The PDK used here is ASAP7 with modified .lib files: the timing, capacitance and power values were changed, while the .lef, .gds and wire RC files are unchanged. All results below are for the modified .lib, and differ from what the original PDK gives.

**config.mk**
```make
export PLATFORM = asap7
export DESIGN_NAME = alu_share_arbiter
export DESIGN_NICKNAME = d
export VERILOG_FILES = /design/src/rtl/alu_share_arbiter.sv
export SDC_FILE = /design/constraint.sdc
export NUM_CORES = 1
export LEC_CHECK = 0
export ABC_AREA = 1
export BC_NLDM_LIB_FILES = /design/modified/asap7sc7p5t_AO_RVT_FF_nldm_211120.lib /design/modified/asap7sc7p5t_INVBUF_RVT_FF_nldm_220122.lib /design/modified/asap7sc7p5t_OA_RVT_FF_nldm_211120.lib /design/modified/asap7sc7p5t_SIMPLE_RVT_FF_nldm_211120.lib /design/modified/asap7sc7p5t_SEQ_RVT_FF_nldm_220123.lib
export BUFFER_PORTS_ARGS = -buffer_cell BUFx2_ASAP7_75t_R
export CAP_MARGIN = 20
export CORE_AREA = 1 1 21.6 25.9
export CORNER = BC
export DETAILED_ROUTE_END_ITERATION = 10
export DIE_AREA = 0 0 22.6 26.9
export SYNTH_ARGS = -nofsm -noshare
export SYNTH_HDL_FRONTEND = slang
export SYNTH_SLANG_ARGS = --single-unit
```
**constraint.sdc**
```tcl
# times in ps, capacitances in fF
create_clock -name clk -period 418 [get_ports clk]
set_clock_uncertainty 20 [all_clocks]
set_input_delay 20.9 -clock clk [delete_from_list [all_inputs] [get_ports clk]]
set_output_delay 20.9 -clock clk [all_outputs]
set_load 1 [all_outputs]
```
**src/rtl/alu_share_arbiter.sv**
```systemverilog
// Two-requester front end for one shared ALU: round-robin grant, operand latch,
// one-cycle evaluation and a held, id-tagged response until the consumer takes it.
module alu_share_arbiter #(
  parameter int DATA_WIDTH = 32
) (
  input  logic                  clk,
  input  logic                  rst,
  input  logic                  req0_valid,
  output logic                  req0_ready,
  input  logic [DATA_WIDTH-1:0] req0_a,
  input  logic [DATA_WIDTH-1:0] req0_b,
  input  logic [2:0]            req0_op,
  input  logic                  req1_valid,
  output logic                  req1_ready,
  input  logic [DATA_WIDTH-1:0] req1_a,
  input  logic [DATA_WIDTH-1:0] req1_b,
  input  logic [2:0]            req1_op,
  output logic                  resp_valid,
  input  logic                  resp_ready,
  output logic                  resp_id,
  output logic [DATA_WIDTH-1:0] resp_result,
  output logic                  resp_overflow,
  output logic                  resp_carryout,
  output logic                  resp_zero,
  output logic                  resp_err
);

  localparam logic [2:0] OP_AND = 3'b000;
  localparam logic [2:0] OP_OR  = 3'b001;
  localparam logic [2:0] OP_ADD = 3'b010;
  localparam logic [2:0] OP_SUB = 3'b110;
  localparam logic [2:0] OP_SLT = 3'b111;

  typedef enum logic [1:0] {S_IDLE, S_EXEC, S_RESP} state_t;

  state_t                r_state;
  state_t                w_next_state;
  logic                  r_last_grant;
  logic [DATA_WIDTH-1:0] r_a;
  logic [DATA_WIDTH-1:0] r_b;
  logic [2:0]            r_op;
  logic                  r_id;

  logic                  w_grant_sel;
  logic                  w_accept;
  logic [DATA_WIDTH:0]   w_sum;
  logic [DATA_WIDTH:0]   w_diff;
  logic                  w_add_ovf;
  logic                  w_sub_ovf;
  logic [DATA_WIDTH-1:0] w_alu_result;
  logic                  w_alu_ovf;
  logic                  w_alu_cout;
  logic                  w_alu_zero;
  logic                  w_op_legal;

  // A lone requester wins outright; otherwise the one not served last time.
  assign w_grant_sel = (req0_valid ^ req1_valid) ? req1_valid : ~r_last_grant;
  assign w_accept    = (r_state == S_IDLE) && (w_grant_sel ? req1_valid : req0_valid);

  // NOTE: state and datapath registers use non-blocking assignments so every
  // flop samples pre-edge values, independent of block ordering.
  always_ff @(posedge clk or posedge rst) begin
    if (rst) r_state <= S_IDLE;
    else     r_state <= w_next_state;
  end

  // NOTE: every combinational output gets a default before the case, so no
  // path leaves it unassigned and no latch is inferred.
  always_comb begin
    w_next_state = r_state;
    case (r_state)
      S_IDLE:  if (w_accept) w_next_state = S_EXEC;
      S_EXEC:  w_next_state = S_RESP;
      S_RESP:  if (resp_ready) w_next_state = S_IDLE;
      default: w_next_state = S_IDLE;
    endcase
  end

  always_comb begin
    req0_ready = 1'b0;
    req1_ready = 1'b0;
    resp_valid = 1'b0;
    case (r_state)
      S_IDLE: begin
        req0_ready = ~w_grant_sel;
        req1_ready = w_grant_sel;
      end
      S_RESP:  resp_valid = 1'b1;
      default: ;
    endcase
  end

  // The shared ALU: driven only from the operand registers.
  assign w_sum     = {1'b0, r_a} + {1'b0, r_b};
  assign w_diff    = {1'b0, r_a} + {1'b0, ~r_b} + {{DATA_WIDTH{1'b0}}, 1'b1};
  assign w_add_ovf = (r_a[DATA_WIDTH-1] == r_b[DATA_WIDTH-1]) &&
                     (w_sum[DATA_WIDTH-1] != r_a[DATA_WIDTH-1]);
  assign w_sub_ovf = (r_a[DATA_WIDTH-1] != r_b[DATA_WIDTH-1]) &&
                     (w_diff[DATA_WIDTH-1] != r_a[DATA_WIDTH-1]);

  always_comb begin : alu
    w_alu_result = '0;
    w_alu_ovf    = 1'b0;
    w_alu_cout   = 1'b0;
    case (r_op)
      OP_AND: w_alu_result = r_a & r_b;
      OP_OR:  w_alu_result = r_a | r_b;
      OP_ADD: begin
        w_alu_result = w_sum[DATA_WIDTH-1:0];
        w_alu_ovf    = w_add_ovf;
        w_alu_cout   = w_sum[DATA_WIDTH];
      end
      OP_SUB: begin
        w_alu_result = w_diff[DATA_WIDTH-1:0];
        w_alu_ovf    = w_sub_ovf;
        w_alu_cout   = w_diff[DATA_WIDTH];
      end
      OP_SLT: begin
        // Signed less-than is the sign of A-B corrected by its overflow.
        w_alu_result = {{(DATA_WIDTH-1){1'b0}}, w_diff[DATA_WIDTH-1] ^ w_sub_ovf};
        w_alu_ovf    = w_sub_ovf;
        w_alu_cout   = w_diff[DATA_WIDTH];
      end
      default: ;
    endcase
  end

  assign w_alu_zero = (w_alu_result == '0);
  assign w_op_legal = (r_op == OP_AND) || (r_op == OP_OR) || (r_op == OP_ADD) ||
                      (r_op == OP_SUB) || (r_op == OP_SLT);

  // NOTE: operand and response registers are reset explicitly so that
  // an aborted operation leaves nothing visible behind.
  always_ff @(posedge clk or posedge rst) begin
    if (rst) begin
      r_last_grant  <= 1'b1;
      r_a           <= '0;
      r_b           <= '0;
      r_op          <= '0;
      r_id          <= 1'b0;
      resp_id       <= 1'b0;
      resp_result   <= '0;
      resp_overflow <= 1'b0;
      resp_carryout <= 1'b0;
      resp_zero     <= 1'b0;
      resp_err      <= 1'b0;
    end else begin
      if (w_accept) begin
        r_a          <= w_grant_sel ? req1_a  : req0_a;
        r_b          <= w_grant_sel ? req1_b  : req0_b;
        r_op         <= w_grant_sel ? req1_op : req0_op;
        r_id         <= w_grant_sel;
        r_last_grant <= w_grant_sel;
      end
      if (r_state == S_EXEC) begin
        resp_id       <= r_id;
        resp_result   <= w_op_legal ? w_alu_result : '0;
        resp_overflow <= w_op_legal & w_alu_ovf;
        resp_carryout <= w_op_legal & w_alu_cout;
        resp_zero     <= w_op_legal & w_alu_zero;
        resp_err      <= ~w_op_legal;
      end
    end
  end

endmodule

```
**asap7_excerpts/config.mk**
```make
# From asap7/config.mk (excerpt)
# A value set with ?= is a default, which the design's own settings replace.
export DONT_USE_CELLS          = *x1p*_ASAP7* *xp*_ASAP7*
export DONT_USE_CELLS          += SDF* ICG*
export IO_PLACER_H             ?= M4
export IO_PLACER_V             ?= M5
export MIN_ROUTING_LAYER       ?= M2
export MIN_CLK_ROUTING_LAYER   ?= M4
export MAX_ROUTING_LAYER       ?= M7
```
**asap7_excerpts/tech.lef**
```lef
# From asap7/lef/asap7_tech_1x_201209.lef (excerpt)
LAYER M2
  TYPE ROUTING ;
  DIRECTION HORIZONTAL ;
  WIDTH 0.018 ;
  PITCH 0.045 0.036 ;
END M2
LAYER M3
  TYPE ROUTING ;
  DIRECTION VERTICAL ;
  PITCH 0.036 ;
  WIDTH 0.018 ;
END M3
LAYER M4
  TYPE ROUTING ;
  DIRECTION HORIZONTAL ;
  PITCH 0.048 ;
  WIDTH 0.024 ;
END M4
LAYER M5
  TYPE ROUTING ;
  DIRECTION VERTICAL ;
  PITCH 0.048 ;
  WIDTH 0.024 ;
END M5
LAYER M6
  TYPE ROUTING ;
  DIRECTION HORIZONTAL ;
  PITCH 0.064 ;
  WIDTH 0.032 ;
END M6
LAYER M7
  TYPE ROUTING ;
  DIRECTION VERTICAL ;
  PITCH 0.064 ;
  WIDTH 0.032 ;
  TYPE ROUTING ;
  DIRECTION VERTICAL ;
END M7
# From asap7/lef/asap7sc7p5t_28_R_1x_220121a.lef (excerpt)
SITE asap7sc7p5t
  CLASS CORE ;
  SIZE 0.054 BY 0.270 ;
END asap7sc7p5t
```
**asap7_excerpts/setRC.tcl**
```tcl
# From asap7/setRC.tcl (excerpt)
# kohm/um and fF/um, for estimates until the routed wires are extracted.
set_layer_rc -layer M2 -resistance 4.62311E-02 -capacitance 1.84542E-01
set_layer_rc -layer M3 -resistance 3.63251E-02 -capacitance 1.53955E-01
set_layer_rc -layer M4 -resistance 2.03083E-02 -capacitance 1.89434E-01
set_layer_rc -layer M5 -resistance 1.93005E-02 -capacitance 1.71593E-01
set_layer_rc -layer M6 -resistance 1.18619E-02 -capacitance 1.76146E-01
set_layer_rc -layer M7 -resistance 1.25311E-02 -capacitance 1.47030E-01
set_wire_rc -signal -resistance 3.23151E-02 -capacitance 1.73323E-01
set_wire_rc -clock -resistance 5.13971E-02 -capacitance 1.44549E-01
```
**asap7_excerpts/modified/cells.lib**
```liberty
/* modified .lib (not the original values) */
/* An excerpt, not the whole library; the values are the modified ones that the flow read. It holds,
   for a selection of cell families, the type with the most instances after synthesis of the first
   run. Some cells of the worst setup path after synthesis of the first run are included. Delay
   tables are given for some arcs of that path, cut to the rows and columns near its slews and
   loads. Of an arc's conditions, only those that set its delay on the path are kept. The other
   tables are samples, cut to their first index points. All files have the units and conditions of
   the first. Everything else is left out. */
/* /design/modified/asap7sc7p5t_AO_RVT_FF_nldm_211120.lib (modified) */
library (asap7sc7p5t_AO_RVT_FF_nldm_211120) {
  delay_model : table_lookup;
  capacitive_load_unit (1,ff);
  leakage_power_unit : "1pW";
  time_unit : "1ps";
  voltage_unit : "1V";
  nom_voltage : 0.77;
  lu_table_template (delay_template_7x7_x1) {
    variable_1 : input_net_transition;
    variable_2 : total_output_net_capacitance;
  }
  power_lut_template (power_template_7x7_x1) {
    variable_1 : input_transition_time;
    variable_2 : total_output_net_capacitance;
  }
  cell (AO21x1_ASAP7_75t_R) {
    area : 0.08748;
    leakage_power () {
      value : 84.4756;
    }
    pin (Y) {
      direction : output;
      function : "(A1 * A2) + (B)";
      timing () {
        related_pin : "B";
        timing_sense : positive_unate;
        timing_type : combinational;
        when : "(!A1 * A2)";
        cell_fall (delay_template_7x7_x1) {
          index_1 ("5, 10");
          index_2 ("0.72, 1.44");
          values ( \
            "12.5882, 14.4219", \
            "13.5246, 15.3597" \
          );
        }
      }
      internal_power () {
        related_pin : "B";
        when : "(!A1 * !A2)";
        rise_power (power_template_7x7_x1) {
          index_1 ("5, 10, 20");
          index_2 ("0.72, 1.44, 2.88");
          values ( \
            "0.112107, 0.117381, 0.121954", \
            "0.106724, 0.111064, 0.115798", \
            "0.103572, 0.107506, 0.112505" \
          );
        }
      }
    }
    pin (A1) {
      direction : input;
      capacitance : 0.638608;
    }
    pin (A2) {
      direction : input;
      capacitance : 0.653198;
    }
    pin (B) {
      direction : input;
      capacitance : 0.653497;
    }
  }
}
/* /design/modified/asap7sc7p5t_INVBUF_RVT_FF_nldm_220122.lib (modified) */
library (asap7sc7p5t_INVBUF_RVT_FF_nldm_211120) {
  lu_table_template (delay_template_7x7_x1) {
    variable_1 : input_net_transition;
    variable_2 : total_output_net_capacitance;
  }
  cell (BUFx2_ASAP7_75t_R) {
    area : 0.0729;
    leakage_power () {
      value : 135.687;
    }
    pin (Y) {
      direction : output;
      function : "A";
      timing () {
        related_pin : "A";
        timing_sense : positive_unate;
        timing_type : combinational;
        cell_rise (delay_template_7x7_x1) {
          index_1 ("5, 10, 20");
          index_2 ("1.44, 2.88, 5.76");
          values ( \
            "6.80149, 8.02727, 10.2009", \
            "7.61875, 8.84141, 11.0163", \
            "9.06708, 10.2821, 12.4515" \
          );
        }
      }
    }
    pin (A) {
      direction : input;
      capacitance : 0.565501;
    }
  }
  cell (INVx1_ASAP7_75t_R) {
    area : 0.04374;
    leakage_power () {
      value : 25.1145;
    }
    pin (Y) {
      direction : output;
      function : "!A";
      timing () {
        related_pin : "A";
        timing_sense : negative_unate;
        timing_type : combinational;
        cell_fall (delay_template_7x7_x1) {
          index_1 ("10, 20, 40");
          index_2 ("0.72, 1.44, 2.88, 5.76, 11.52");
          values ( \
            "3.60536, 4.84139, 6.93552, 10.9645, 19.066", \
            "4.53925, 6.19772, 8.75893, 12.962, 21.0056", \
            "5.70412, 7.94019, 11.4035, 16.6224, 24.9532" \
          );
        }
      }
    }
    pin (A) {
      direction : input;
      capacitance : 0.64953;
    }
  }
}
/* /design/modified/asap7sc7p5t_OA_RVT_FF_nldm_211120.lib (modified) */
library (asap7sc7p5t_OA_RVT_FF_nldm_211120) {
  lu_table_template (delay_template_7x7_x1) {
    variable_1 : input_net_transition;
    variable_2 : total_output_net_capacitance;
  }
  power_lut_template (power_template_7x7_x1) {
    variable_1 : input_transition_time;
    variable_2 : total_output_net_capacitance;
  }
  cell (OA21x2_ASAP7_75t_R) {
    area : 0.10206;
    leakage_power () {
      value : 117.209;
    }
    pin (Y) {
      direction : output;
      function : "(A1 * B) + (A2 * B)";
      internal_power () {
        related_pin : "B";
        when : "(!A1 * A2)";
        rise_power (power_template_7x7_x1) {
          index_1 ("5, 10");
          index_2 ("1.44, 2.88");
          values ( \
            "0.168036, 0.175812", \
            "0.16347, 0.17073" \
          );
        }
      }
    }
    pin (A1) {
      direction : input;
      capacitance : 0.717294;
    }
    pin (A2) {
      direction : input;
      capacitance : 0.752248;
    }
    pin (B) {
      direction : input;
      capacitance : 0.738132;
    }
  }
  cell (OAI21x1_ASAP7_75t_R) {
    area : 0.11664;
    pin (Y) {
      direction : output;
      function : "(!A1 * !A2) + (!B)";
      timing () {
        related_pin : "A2";
        timing_sense : negative_unate;
        timing_type : combinational;
        cell_rise (delay_template_7x7_x1) {
          index_1 ("5, 10, 20");
          index_2 ("0.72, 1.44, 2.88, 5.76");
          values ( \
            "6.32667, 7.88533, 10.9511, 17.0365", \
            "7.30146, 8.88224, 11.9616, 18.0558", \
            "8.81651, 10.6222, 13.9513, 20.0755" \
          );
        }
      }
    }
    pin (A1) {
      direction : input;
      capacitance : 1.43748;
    }
    pin (A2) {
      direction : input;
      capacitance : 1.25155;
    }
    pin (B) {
      direction : input;
      capacitance : 1.59951;
    }
  }
}
/* /design/modified/asap7sc7p5t_SIMPLE_RVT_FF_nldm_211120.lib (modified) */
library (asap7sc7p5t_SIMPLE_RVT_FF_nldm_250407) {
  lu_table_template (delay_template_7x7) {
    variable_1 : input_net_transition;
    variable_2 : total_output_net_capacitance;
  }
  cell (AND2x2_ASAP7_75t_R) {
    area : 0.08748;
    cell_leakage_power : 106.926;
    leakage_power () {
      value : 106.926;
    }
    pin (Y) {
      direction : output;
      function : "(A * B)";
    }
    pin (A) {
      direction : input;
      capacitance : 0.661667;
    }
    pin (B) {
      direction : input;
      capacitance : 0.675103;
    }
  }
  cell (AND3x1_ASAP7_75t_R) {
    area : 0.08748;
    pin (Y) {
      direction : output;
      function : "(A * B * C)";
      timing () {
        related_pin : "C";
        timing_sense : positive_unate;
        timing_type : combinational;
        cell_fall (delay_template_7x7) {
          index_1 ("5, 10, 20");
          index_2 ("0.72, 1.44, 2.88");
          values ( \
            "11.4215, 13.3751, 16.9057", \
            "13.1027, 15.0537, 18.5917", \
            "15.9746, 17.9579, 21.5274" \
          );
        }
      }
    }
    pin (A) {
      direction : input;
      capacitance : 0.764387;
    }
    pin (B) {
      direction : input;
      capacitance : 0.716563;
    }
    pin (C) {
      direction : input;
      capacitance : 0.755138;
    }
  }
  cell (FAx1_ASAP7_75t_R) {
    area : 0.20412;
    pin (CON) {
      direction : output;
      function : "(!A * !B) + (!A * !CI) + (!B * !CI)";
      timing () {
        related_pin : "CI";
        timing_sense : negative_unate;
        timing_type : combinational;
        when : "(A * !B)";
        cell_fall (delay_template_7x7) {
          index_1 ("20, 40");
          index_2 ("0.72, 1.44");
          values ( \
            "8.90022, 10.7334", \
            "11.1689, 13.5855" \
          );
        }
      }
    }
    pin (SN) {
      direction : output;
      function : "(A * B * !CI) + (A * !B * CI) + (!A * B * CI) + (!A * !B * !CI)";
    }
    pin (A) {
      direction : input;
      capacitance : 2.4928;
    }
    pin (B) {
      direction : input;
      capacitance : 2.73522;
    }
    pin (CI) {
      direction : input;
      capacitance : 2.01457;
    }
  }
  cell (MAJx2_ASAP7_75t_R) {
    area : 0.13122;
    cell_leakage_power : 176.069;
    leakage_power () {
      value : 176.069;
    }
    pin (Y) {
      direction : output;
      function : "(A * B) + (A * C) + (B * C)";
    }
    pin (A) {
      direction : input;
      capacitance : 0.805309;
    }
    pin (B) {
      direction : input;
      capacitance : 1.52585;
    }
    pin (C) {
      direction : input;
      capacitance : 1.31401;
    }
  }
  cell (NAND2x1_ASAP7_75t_R) {
    area : 0.08748;
    cell_leakage_power : 56.9578;
    leakage_power () {
      value : 56.9578;
    }
    pin (Y) {
      direction : output;
      function : "(!A) + (!B)";
      timing () {
        related_pin : "A";
        timing_sense : negative_unate;
        timing_type : combinational;
        cell_fall (delay_template_7x7) {
          index_1 ("10, 20");
          index_2 ("0.72, 1.44, 2.88");
          values ( \
            "6.00458, 7.53662, 10.2727", \
            "7.02083, 8.78806, 11.9111" \
          );
        }
      }
    }
    pin (A) {
      direction : input;
      capacitance : 1.43504;
    }
    pin (B) {
      direction : input;
      capacitance : 1.43713;
    }
  }
  cell (NOR2x1_ASAP7_75t_R) {
    area : 0.08748;
    cell_leakage_power : 48.6253;
    leakage_power () {
      value : 48.6253;
    }
    pin (Y) {
      direction : output;
      function : "(!A * !B)";
      timing () {
        related_pin : "B";
        timing_sense : negative_unate;
        timing_type : combinational;
        cell_rise (delay_template_7x7) {
          index_1 ("20, 40");
          index_2 ("1.44, 2.88, 5.76");
          values ( \
            "11.3074, 15.55, 22.6687", \
            "14.3505, 19.8902, 28.5856" \
          );
        }
      }
    }
    pin (A) {
      direction : input;
      capacitance : 1.30733;
    }
    pin (B) {
      direction : input;
      capacitance : 1.32503;
    }
  }
  cell (OR2x2_ASAP7_75t_R) {
    area : 0.08748;
    cell_leakage_power : 130.295;
    leakage_power () {
      value : 130.295;
    }
    pin (Y) {
      direction : output;
      function : "(A) + (B)";
      timing () {
        related_pin : "B";
        timing_sense : positive_unate;
        timing_type : combinational;
        cell_fall (delay_template_7x7) {
          index_1 ("5, 10");
          index_2 ("1.44, 2.88");
          values ( \
            "9.4105, 10.8299", \
            "10.2751, 11.697" \
          );
        }
      }
    }
    pin (A) {
      direction : input;
      capacitance : 0.533931;
    }
    pin (B) {
      direction : input;
      capacitance : 0.531999;
    }
  }
  cell (TIEHIx1_ASAP7_75t_R) {
    area : 0.04374;
    cell_leakage_power : 0.743768;
    leakage_power () {
      value : 0.743768;
    }
    pin (H) {
      direction : output;
      function : "1";
    }
  }
  cell (XOR2x2_ASAP7_75t_R) {
    area : 0.16038;
    cell_leakage_power : 198.727;
    leakage_power () {
      value : 198.727;
    }
    pin (Y) {
      direction : output;
      function : "(A * !B) + (!A * B)";
      timing () {
        related_pin : "A";
        timing_sense : non_unate;
        timing_type : combinational;
        cell_rise (delay_template_7x7) {
          index_1 ("5, 10");
          index_2 ("1.44, 2.88");
          values ( \
            "15.4908, 17.2245", \
            "16.4748, 18.2112" \
          );
        }
      }
    }
    pin (A) {
      direction : input;
      capacitance : 0.995826;
    }
    pin (B) {
      direction : input;
      capacitance : 1.08174;
    }
  }
}
/* /design/modified/asap7sc7p5t_SEQ_RVT_FF_nldm_220123.lib (modified) */
library (asap7sc7p5t_SEQ_RVT_FF_nldm_220123) {
  lu_table_template (delay_template_7x7) {
    variable_1 : input_net_transition;
    variable_2 : total_output_net_capacitance;
  }
  power_lut_template (passive_power_template_7x1) {
    variable_1 : input_transition_time;
  }
  cell (DFFASRHQNx1_ASAP7_75t_R) {
    area : 0.37908;
    leakage_power () {
      value : 318.421;
    }
    pin (QN) {
      direction : output;
      function : "IQN";
      timing () {
        related_pin : "CLK";
        timing_sense : non_unate;
        timing_type : rising_edge;
        cell_rise (delay_template_7x7) {
          index_1 ("5, 10");
          index_2 ("1.44, 2.88, 5.76, 11.52");
          values ( \
            "32.3806, 37.0443, 44.7867, 57.9571", \
            "33.6008, 38.2667, 46.0075, 59.2075" \
          );
        }
      }
    }
    pin (CLK) {
      direction : input;
      capacitance : 0.603782;
      internal_power () {
        when : "(!D * !RESETN * !SETN * !QN)";
        rise_power (passive_power_template_7x1) {
          index_1 ("5, 10");
          values ( \
            "0.23415, 0.230762" \
          );
        }
      }
    }
    pin (D) {
      direction : input;
      capacitance : 0.748115;
    }
    pin (RESETN) {
      direction : input;
      capacitance : 0.963491;
    }
    pin (SETN) {
      direction : input;
      capacitance : 1.39735;
    }
    ff (IQN,IQNN) {
      clear : "!SETN";
      clocked_on : "CLK";
      next_state : "!D";
      preset : "!RESETN";
    }
  }
}
```
(results with the modified .lib)
# Use of the excerpt's cells after synthesis of the first run
synth_cell_usage:
  columns: ["lib_cell", "n", "area_um2"]
  rows:
  - ["INVx1", 205, 8.967]
  - ["OA21x2", 171, 17.452]
  - ["AO21x1", 155, 13.559]
  - ["NOR2x1", 131, 11.460]
  - ["OAI21x1", 111, 12.947]
  - ["DFFASRHQNx1", 108, 40.941]
  - ["NAND2x1", 87, 7.611]
  - ["BUFx2", 46, 3.353]
  - ["OR2x2", 41, 3.587]
  - ["XOR2x2", 39, 6.255]
  - ["MAJx2", 27, 3.543]
  - ["AND2x2", 10, 0.875]
  - ["AND3x1", 8, 0.700]
  - ["FAx1", 3, 0.612]
  - ["TIEHIx1", 1, 0.044]
  - ["other types (27)", 327, 38.258]
  - ["all cells", 1470, 170.163]

# Worst setup path after synthesis of the first run, arc by arc
# Ideal clock, no wire load.
synth_path_start:
  path_type: "reg-to-reg"
  launch_clk_at_ps: 0.0
synth_path_arcs:
  columns: ["lib_cell", "arc", "edge_in_out", "input_transition_ps", "load_fF", "arc_delay_ps"]
  rows:
  - ["DFFASRHQNx1", "CLK->QN", "rise->rise", 0.0, 3.80, 38.3]
  - ["INVx1", "A->Y", "rise->fall", 26.2, 7.42, 16.4]
  - ["NOR2x1", "B->Y", "fall->rise", 24.4, 1.93, 13.5]
  - ["AOI21x1", "A2->Y", "rise->fall", 17.7, 3.76, 12.3]
  - ["NAND2x1", "A->Y", "fall->rise", 18.6, 2.35, 15.5]
  - ["NAND2x1", "A->Y", "rise->fall", 19.4, 1.12, 7.9]
  - ["AOI21x1", "A2->Y", "fall->rise", 8.9, 2.51, 11.0]
  - ["INVx1", "A->Y", "rise->fall", 17.6, 1.12, 5.2]
  - ["AOI21x1", "A2->Y", "fall->rise", 6.1, 2.98, 11.5]
  - ["AOI21x1", "A2->Y", "rise->fall", 19.0, 2.94, 11.1]
  - ["OAI21x1", "A2->Y", "fall->rise", 15.9, 3.92, 15.3]
  - ["FAx1", "CI->CON", "rise->fall", 24.0, 0.74, 9.4]
  - ["AND3x1", "C->Y", "fall->fall", 12.3, 0.65, 13.6]
  - ["AO21x1", "B->Y", "fall->fall", 6.0, 0.53, 12.3]
  - ["OR2x2", "B->Y", "fall->fall", 5.3, 1.23, 9.3]
  - ["OR3x1", "C->Y", "fall->fall", 4.4, 0.60, 11.1]
  - ["OR3x1", "C->Y", "fall->fall", 4.6, 0.61, 11.2]
  - ["OR4x1", "A->Y", "fall->fall", 4.6, 0.60, 12.3]
  - ["OR3x1", "C->Y", "fall->fall", 5.4, 0.61, 11.3]
  - ["OR4x1", "A->Y", "fall->fall", 4.6, 0.53, 12.1]
  - ["OR2x2", "B->Y", "fall->fall", 5.2, 1.25, 9.3]
  - ["OAI21x1", "A2->Y", "fall->rise", 4.4, 0.75, 6.3]
synth_path_end:
  t_arrival_ps: 276.2
  required_time_ps: 386.1
  slack_ps: 109.9

(results with the modified .lib)
==> results of run 1 <==
cells by family (layout without fill, tap and decap cells):
family,count (synthesis),count (layout),synth area share (%)
AOI/OAI and AO/OA,570,570,35.08
and+or+nand+nor,378,378,21.05
buffers and inverters,310,541,10.39
DFF,108,108,24.06
xor gates and xnor gates,73,73,6.949
adders and majority gates,30,30,2.442
other,1,108,0.02570
worst max path at each step:
| stage | startpoint | cells after the start | to |
|---|---|---|---|
| CTS | r_a[4] | 20 | resp_zero |
| global placement | r_a[4] | 20 | resp_zero |
| floorplan | r_b[1] | 21 | resp_zero |
| detailed placement | r_a[4] | 20 | resp_zero |
| finish | r_a[4] | 20 | resp_zero |
| global route | r_a[4] | 20 | resp_zero |
per-layer routing:
| metal | GRT usage [%] | vias to the layer above | routed length [um] |
|---|---|---|---|
| M1 | - | 5354 | - |
| M2 | 22.29 | 7503 | 1883 |
| M3 | 18.60 | 692 | 2269 |
| M4 | 2.623 | 96 | 437 |
| M5 | 2.480 | 0 | 137 |
| M6 | 0 | 0 | 0 |
| M7 | 0 | - | 0 |
sequential cells by signal, indices dropped and copies added (netlist names):
name	flops
r_last_grant	1
r_state	2
resp_result	32
resp_carryout	1
resp_err	1
resp_overflow	1
r_b	32
r_a	32
resp_id	1
r_id	1
resp_zero	1
r_op	3
worst min-delay path, stage by stage:
cell    delay [ps]
BUFx2            6
BUFx2            6
OA21x2          13
AO21x1          10
cell usage in the layout, fill, tap and decap left out, types with 3 or more instances in the layout:
cell,synthesis,routed
FAx1,3,3
INVx2,13,14
OR2x2,41,41
BUFx2,46,277
DFFASRHQNx1,108,108
AOI22x1,6,6
NAND3x1,3,3
TIEHIx1,1,108
NAND2x1,87,87
AND2x2,10,10
AOI21x1,115,115
XOR2x2,39,39
OA21x2,171,171
XOR2x1,7,7
AO21x1,155,155
NOR2x1,131,131
INVx4,6,8
INVx3,12,13
OR3x1,37,37
NAND2x2,20,20
OA211x2,7,7
BUFx8,0,9
MAJx2,27,27
OAI21x1,111,111
NOR2x2,15,15
OR4x1,22,22
XNOR2x2,26,26
AND3x1,8,7
INVx1,205,204
BUFx3,12,12
per-stage QoR:
stage / cell area [sq um] / hold slack, ps
2_1_floorplan: 174.8 / 5.540
3_3_place_gp: 187.8 / 6.592
3_5_place_dp: 187.8 / 6.632
4_1_cts: 197.4 / 0.03227
5_1_grt: 197.4 / 0.04293
6_report: 197.4 / 0.6237
final cells by class:
class	count	area share, %
clock buffer	11	0.9013
clock inverter	4	0.2881
inverter	236	5.644
multi-input combinational	1051	56.50
sequential	108	20.74
tap	182	2.689
tie	108	2.394
timing repair buffer	290	10.84
==> results.py, run 1 <==
metrics = {
    "run_status": {
        "status": "finished, final reports clean",
    },
    "synthesis": {
        "syn-cell-area_sq_um": 170.2,
        "ys_ff_latch": 108,
        "synth_top_flop_cell": "DFFASRHQNx1",
        "ys_warn_count": 1,
        "synthMostInstantiatedCell": "INVx1",
        "ys_top_cells_by_count": "205 x INVx1, 171 x OA21x2, 155 x AO21x1, 131 x NOR2x1, 115 x AOI21x1",
        "synth_area_leaders": "DFFASRHQNx1 24%, OA21x2 10%, AO21x1 8.0%, AOI21x1 7.9%, OAI21x1 7.6%",
        "ys_types": 42,
        "synthCells": 1470,
        "synthArstFlopShare_pct": 100.0,
        "yosysTopAreaCell": "DFFASRHQNx1",
        "netlist.area_leader.share_pct": 24.06,
        "yosysSeqAreaShare_pct": 24.06,
        "avgSynthCellArea_sq_um": 0.1158,
    },
    "timing": {
        "slew_viol_final": 0,
        "max_freq_mhz": 2938,
        "rsz0062_at_grt": "no",
        "layout_min_cycle_time_ps": 340.4,
        "relSlewSlack_pct": 39.63,
        "hold_violations": 0,
        "finalSetupViolations": 0,
        "tightestPinTransition_ps": 193.2,
        "fin_setup_tns_ps": 0,
        "fin_crit_sh_pct": 81.44,
        "timing.final.ws_setup_ps": 77.58,
    },
    "setup_path": {
        "worst_path_max_delay_cell": "DFFASRHQNx1",
        "endpoint_kind": "flop",
        "path_buf_inv": 2,
        "r2r_end": "resp_zero",
        "cp_cell_sequence": "XOR2x2 -> OAI21x1 -> AO21x1 -> INVx1 -> AOI21x1 -> INVx1 -> AOI21x1 -> AOI21x1 -> OAI21x1 -> FAx1 -> AND3x1 -> AO21x1 -> OR2x2 -> OR3x1 -> OR3x1 -> OR4x1 -> OR3x1 -> OR4x1 -> OR2x2 -> OAI21x1",
        "crit_family": "compound AO/OA/AOI/OAI gates",
        "worst_setup_path_start_kind": "flop",
        "crit_fanout": 7,
        "worstRegToRegCells": 20,
        "slowest_delay_ps": 52,
        "critPathKind": "reg -> reg",
        "ff2ff_setup_slack_ps": 78,
        "arrival_ps": 333,
        "crit_required_ps": 411,
        "reg2reg_from": "r_a[4]",
    },
    "global_routing": {
        "grtUsageTotal_pct": 9.424,
        "grt_pass1_wl_um": 7131,
        "gr-total-overflow": 0,
        "grt_pass1_vias": 12740,
        "grt_start_max_net_pins": 70,
    },
    "finish": {
        "regArea_sq_um": 40.94,
        "multi_input_area_sq_um": 111.5,
        "finalNonFillerCells": 1990,
        "finish.utilization_pct": 39.04,
        "nets": 1946,
        "final_layout_size_suffix_gt1_share_pct": 38.66,
        "fillers": 2609,
        "n_antenna_cell": 0,
        "area_delta_synth_final_pct": 15.98,
    },
    "hold_path": {
        "worstHoldStart": "req1_a[25]",
        "hold_depth": 4,
        "min_path_type": "in -> reg",
        "hold_end": "r_a[25]",
    },
    "floorplanning": {
        "io_pins": 179,
        "fp.dieH_um": 26.90,
        "rows": 91,
        "core_sq_um": 505.5,
        "die_area_sq_um": 607.9,
        "die_w_um": 22.60,
        "initial_core_util_pct": 33.66,
    },
    "detailed_routing": {
        "drc_errors": 0,
        "dr_total_vias": 13650,
        "first_iter_violations": 233,
        "wl_um": 4727,
        "routedWlPerCell_um": 2.375,
        "postRouteAntennaNets": 0,
        "viasPerCell": 6.857,
        "firstDrtPassIters": 4,
    },
    "cts": {
        "path_clk_slew_ps": 15,
        "clock_sinks": 108,
        "postCtsSetupBuffers": 0,
        "cts_root_buffer": "BUFx8",
        "post_cts_resized": 0,
        "cts_buffer_depth": 2,
        "htreeDepth": 3,
        "cts_hold_buf": 99,
        "cts_tree": "done",
        "clock_latency_ps": 26,
        "cts_buffers": 9,
    },
    "place": {
        "port_buffers": 178,
        "place_ws_ps": 80.82,
        "placed_cells": 1876,
        "hpwl_um": 3962,
        "gp_congestion": 0.6071,
    },
    "flow_run": {
        "drv_cap": 0,
    },
}
Power of run 1 is not shown: default switching activity piles up to over one toggle a cycle in this logic, so the estimate is an artifact.
==> inputs of run 2 (changes only) <==
- clock period: 418 -> 340 ps (I/O delays scaled with it)
(results with the modified .lib)
==> results.py, run 2 (synthesized netlist as in run 1, its figures left out) <==
metrics = {
    "detailed_routing": {
        "drc_errors": 0,
        "wl_m3_um": 2371,
        "firstDrtPassIters": 4,
        "postRouteAntennaNets": 0,
        "route.m4.wl_um": 448,
        "viasPerCell": 6.758,
        "wl_um": 4826,
        "first_iter_violations": 161,
        "wl_m2_um": 1904,
        "dr_total_vias": 14230,
        "routedWlPerCell_um": 2.292,
        "highest_layer": "M5",
    },
    "setup_path": {
        "critPathKind": "reg -> reg",
        "path_buf_inv": 2,
        "crit_fanout": 5,
        "worst_path_max_delay_cell": "DFFASRHQNx1",
        "crit_top_cell": "AOI21x1",
        "crit_family": "simple AND/OR/NAND/NOR gates",
        "cp_cell_sequence": "INVx1 -> NOR2x1 -> AOI21x1 -> NAND2x1 -> NAND2x1 -> AOI21x1 -> INVx1 -> AOI21x1 -> AOI21x1 -> OAI21x1 -> FAx1 -> AND3x1 -> AO21x1 -> OR2x2 -> OR3x1 -> OR3x1 -> OR4x1 -> OR3x1 -> OR4x1 -> OR2x2 -> OAI21x1",
        "endpoint_kind": "flop",
        "crit_required_ps": 333,
        "worst_setup_path_start_kind": "flop",
        "slowest_delay_ps": 44,
        "arrival_ps": 321,
    },
    "floorplanning": {
        "initial_core_util_pct": 33.66,
        "fp.dieH_um": 26.90,
        "die_area_sq_um": 607.9,
        "die_w_um": 22.60,
        "io_pins": 179,
        "rows": 91,
        "core_sq_um": 505.5,
    },
    "timing": {
        "rsz0062_at_grt": "no",
        "hold_violations": 0,
        "fin_setup_tns_ps": 0,
        "relSlewSlack_pct": 55.08,
        "finalSetupViolations": 0,
        "fin_crit_sh_pct": 96.39,
        "layout_min_cycle_time_ps": 327.7,
        "tightestPinTransition_ps": 143.7,
        "slew_viol_final": 0,
        "max_freq_mhz": 3051,
    },
    "cts": {
        "path_clk_slew_ps": 10,
        "postCtsSetupBuffers": 0,
        "cts_tree": "done",
        "post_cts_resized": 0,
        "cts_buffers": 9,
        "clock_latency_ps": 24,
        "cts_root_buffer": "BUFx8",
        "cts_buffer_depth": 2,
        "cts_hold_buf": 186,
        "clock_sinks": 108,
        "htreeDepth": 3,
    },
    "global_routing": {
        "grt_start_max_net_pins": 69,
        "grt_pass1_wl_um": 7284,
        "grtUsageTotal_pct": 9.628,
        "gr-total-overflow": 0,
        "grt_pass1_vias": 13170,
    },
    "finish": {
        "nets": 2061,
        "area_delta_synth_final_pct": 21.15,
        "n_antenna_cell": 0,
        "design_area_sq_um": 206.1,
        "top_regs": "r_a: 32 flops, r_b: 32 flops, resp_result: 32 flops",
        "final_common_cell": "BUFx2",
        "layout_common_cells": "365 x BUFx2, 204 x INVx1, 171 x OA21x2",
        "final_layout_size_suffix_gt1_share_pct": 42.36,
    },
    "place": {
        "gp_congestion": 0.6127,
        "port_buffers": 178,
        "placed_area_sq_um": 190.3,
        "hpwl_um": 4007,
    },
    "run_status": {
        "status": "finished, final reports clean",
    },
    "flow_run": {
        "drv_cap": 0,
    },
    "hold_path": {
        "min_path_type": "in -> reg",
    },
}
run 2: changes by cell type in the layout (fill, tap and decap cells not counted), sizes merged:
cell     change
CKINVDC      -1
INV          +4
BUF        +113
run 2: metrics by stage:
step	setup slack, ps	hold WS (ps)	instances	util (%)
5_1_grt	4.439	1.053	2106	40.78
6_report	12.27	1.897	2106	40.78
2_1_floorplan	31.88	1.640	1577	-
3_5_place_dp	14.63	2.604	1903	37.65
4_1_cts	12.65	0.03739	2105	40.77
3_3_place_gp	17.30	2.594	1903	37.65
run 2: layer usage:
layer | GRT usage (%) | up-vias
M1 | - | 5586
M2 | 22.24 | 7832
M3 | 19.68 | 732
M4 | 2.822 | 83
M5 | 2.043 | 0
M6 | 0 | 0
M7 | 0 | -
run 2: area by class of cell:
cell class / instances / area [sq um]
clock buffers: 9 / 1.575
clock inverters: 7 / 0.6124
fillers: 2649 / 299.4
inverters: 236 / 11.14
multi-input cells: 1051 / 111.5
flip-flops and latches: 108 / 40.94
well taps: 182 / 5.307
tie cells: 108 / 4.724
repair buffers: 405 / 30.34
run 2: worst register-to-register path: stages, from the launching register on:
cell and delay [ps]:
DFFASRHQNx1 44, INVx1 14, NOR2x1 15, AOI21x1 14, NAND2x1 17, NAND2x1 9
AOI21x1 13, INVx1 6, AOI21x1 13, AOI21x1 12, OAI21x1 17, FAx1 11
AND3x1 15, AO21x1 13, OR2x2 10, OR3x1 11, OR3x1 11, OR4x1 13
OR3x1 12, OR4x1 12, OR2x2 9, OAI21x1 7
run 2: worst paths after layout:
path                                  from               to  slack, ps  cells after the start
hold / removal                   req0_b[3]           r_b[3]          2                      4
max in group asynchronous              rst  resp_result[26]        248                      7
min in group asynchronous              rst          r_a[11]          5                      7
setup / recovery                    r_b[2]        resp_zero         12                     21
hold reg to reg            resp_result[28]  resp_result[28]         13                      1
setup reg to reg                    r_b[2]        resp_zero         12                     21
Power of run 2 is left out for the same reason.
==> inputs of run 3 (changes only) <==
- CORE_AREA: 1 1 21.6 25.9 -> 1 1 22.5 24.8
- DIE_AREA: 0 0 22.6 26.9 -> 0 0 23.5 25.8
(results with the modified .lib)
==> results.py, run 3 (synthesized netlist as in run 1, its figures left out) <==
metrics = {
    "timing": {
        "hold_violations": 0,
        "relSlewSlack_pct": 58.42,
        "fin_setup_tns_ps": 0,
        "finalSetupViolations": 0,
        "fin_crit_sh_pct": 95.94,
        "slew_viol_final": 0,
        "tightestPinTransition_ps": 133.1,
        "hold_slack_ps": 1.278,
        "rsz0062_at_grt": "no",
        "max_freq_mhz": 3066,
        "layout_min_cycle_time_ps": 326.2,
    },
    "floorplanning": {
        "die_w_um": 23.50,
        "rows": 87,
        "die_area_sq_um": 606.3,
        "initial_core_util_pct": 33.79,
        "io_pins": 179,
        "core_sq_um": 503.6,
        "fp.dieH_um": 25.80,
    },
    "setup_path": {
        "crit_fanout": 5,
        "worst_path_max_delay_cell": "DFFASRHQNx1",
        "arrival_ps": 319,
        "crit_required_ps": 333,
        "critPathKind": "reg -> reg",
        "slowest_delay_ps": 47,
        "worst_setup_path_start_kind": "flop",
        "cp_cell_sequence": "XNOR2x2 -> AOI21x1 -> NAND2x1 -> NAND2x1 -> AOI21x1 -> INVx1 -> AOI21x1 -> AOI21x1 -> OAI21x1 -> FAx1 -> AND3x1 -> AO21x1 -> OR2x2 -> OR3x1 -> OR3x1 -> OR4x1 -> OR3x1 -> OR4x1 -> OR2x2 -> OAI21x1",
        "crit_top_cell": "AOI21x1",
        "path_buf_inv": 1,
        "endpoint_kind": "flop",
        "crit_family": "simple AND/OR/NAND/NOR gates",
    },
    "run_status": {
        "status": "finished, final reports clean",
    },
    "finish": {
        "finish.utilization_pct": 40.90,
        "layout_common_cells": "364 x BUFx2, 204 x INVx1, 171 x OA21x2",
        "nets": 2058,
        "final_common_cell": "BUFx2",
        "finalNonFillerCells": 2095,
        "top_regs": "r_a: 32 flops, r_b: 32 flops, resp_result: 32 flops",
        "area_delta_synth_final_pct": 21.04,
        "n_antenna_cell": 0,
        "final_layout_size_suffix_gt1_share_pct": 42.27,
    },
    "cts": {
        "path_clk_slew_ps": 11,
        "postCtsSetupBuffers": 0,
        "cts_buffers": 9,
        "htreeDepth": 3,
        "cts_root_buffer": "BUFx8",
        "cts_buffer_depth": 2,
        "clock_sinks": 108,
        "cts_tree": "done",
        "clock_latency_ps": 25,
    },
    "place": {
        "placed_cells": 1893,
        "gp_congestion": 0.6180,
        "port_buffers": 178,
        "hpwl_um": 4000,
    },
    "global_routing": {
        "gr-total-overflow": 0,
        "grt_start_max_net_pins": 70,
        "grtUsageTotal_pct": 9.676,
        "grt_pass1_vias": 13350,
        "grt_pass1_wl_um": 7402,
    },
    "detailed_routing": {
        "wl_um": 4890,
        "postRouteAntennaNets": 0,
        "first_iter_violations": 297,
        "viasPerCell": 6.896,
        "wl_m3_um": 2304,
        "dr_total_vias": 14450,
        "drc_errors": 0,
        "route.m4.wl_um": 416,
        "wl_m2_um": 2059,
        "firstDrtPassIters": 5,
        "highest_layer": "M5",
        "routedWlPerCell_um": 2.334,
    },
    "hold_path": {
        "min_path_type": "in -> reg",
    },
    "flow_run": {
        "drv_cap": 0,
    },
}
run 3: cell types whose count changed in the layout (fill, tap and decap cells not counted):
cell / delta
BUFx3: +1
BUFx6f: -3
CKINVDCx8: +1
BUFx2: -1
CKINVDCx5p33: +1
INVx3: -2
INVx5: -2
INVx6: +1
INVx2: +1
run 3: worst register-to-register path, stage delays in order, from the launching register on:
cell	delay (ps)
DFFASRHQNx1	47
XNOR2x2	21
AOI21x1	14
NAND2x1	18
NAND2x1	9
AOI21x1	14
INVx1	7
AOI21x1	13
AOI21x1	12
OAI21x1	16
FAx1	12
AND3x1	16
AO21x1	13
OR2x2	10
OR3x1	11
OR3x1	11
OR4x1	13
OR3x1	12
OR4x1	12
OR2x2	9
OAI21x1	7
run 3: cell type report:
cell class                 instances  area (sq um)
tie                              108         4.724
clock inverter                     7         1.079
clock buffer                       9         1.575
sequential                       108         40.94
tap                              174         5.074
fill                            2609         297.6
multi-input combinational       1051         111.5
inverter                         236         11.14
timing repair buffer             402         29.92
run 3: worst paths after layout:
path                                      start               to  slack, ps  cells after the start
worst max-delay path                     r_a[2]        resp_zero         14                     20
worst min-delay path                 req0_a[15]          r_a[15]          1                      4
worst max register to register           r_a[2]        resp_zero         14                     20
worst min register to register  resp_result[10]  resp_result[10]         13                      1
max in group asynchronous                   rst  resp_result[21]        252                      7
min in group asynchronous                   rst           r_a[1]          2                      7
run 3: what timing repair did:
item | CTS | global route
hold buffers | 186 | 0
gates resized for setup | 0 | 0
hold endpoints to repair | 90 | 0
run 3: per-stage QoR:
stage / worst slack [ps] / instance area [sq um]
5_1_grt: 6.654 / 206.0
4_1_cts: 16.04 / 206.0
2_1_floorplan: 31.88 / 174.8
3_5_place_dp: 18.73 / 189.7
3_3_place_gp: 20.30 / 189.7
6_report: 13.79 / 206.0
run 3: metal layers:
layer | up-vias | global-route usage [%]
M1 | 5576 | -
M4 | 106 | 2.190
M3 | 781 | 18.98
M6 | 0 | 0
M2 | 7985 | 24.16
M5 | 0 | 1.756
M7 | - | 0
Power of run 3 is left out for the same reason.
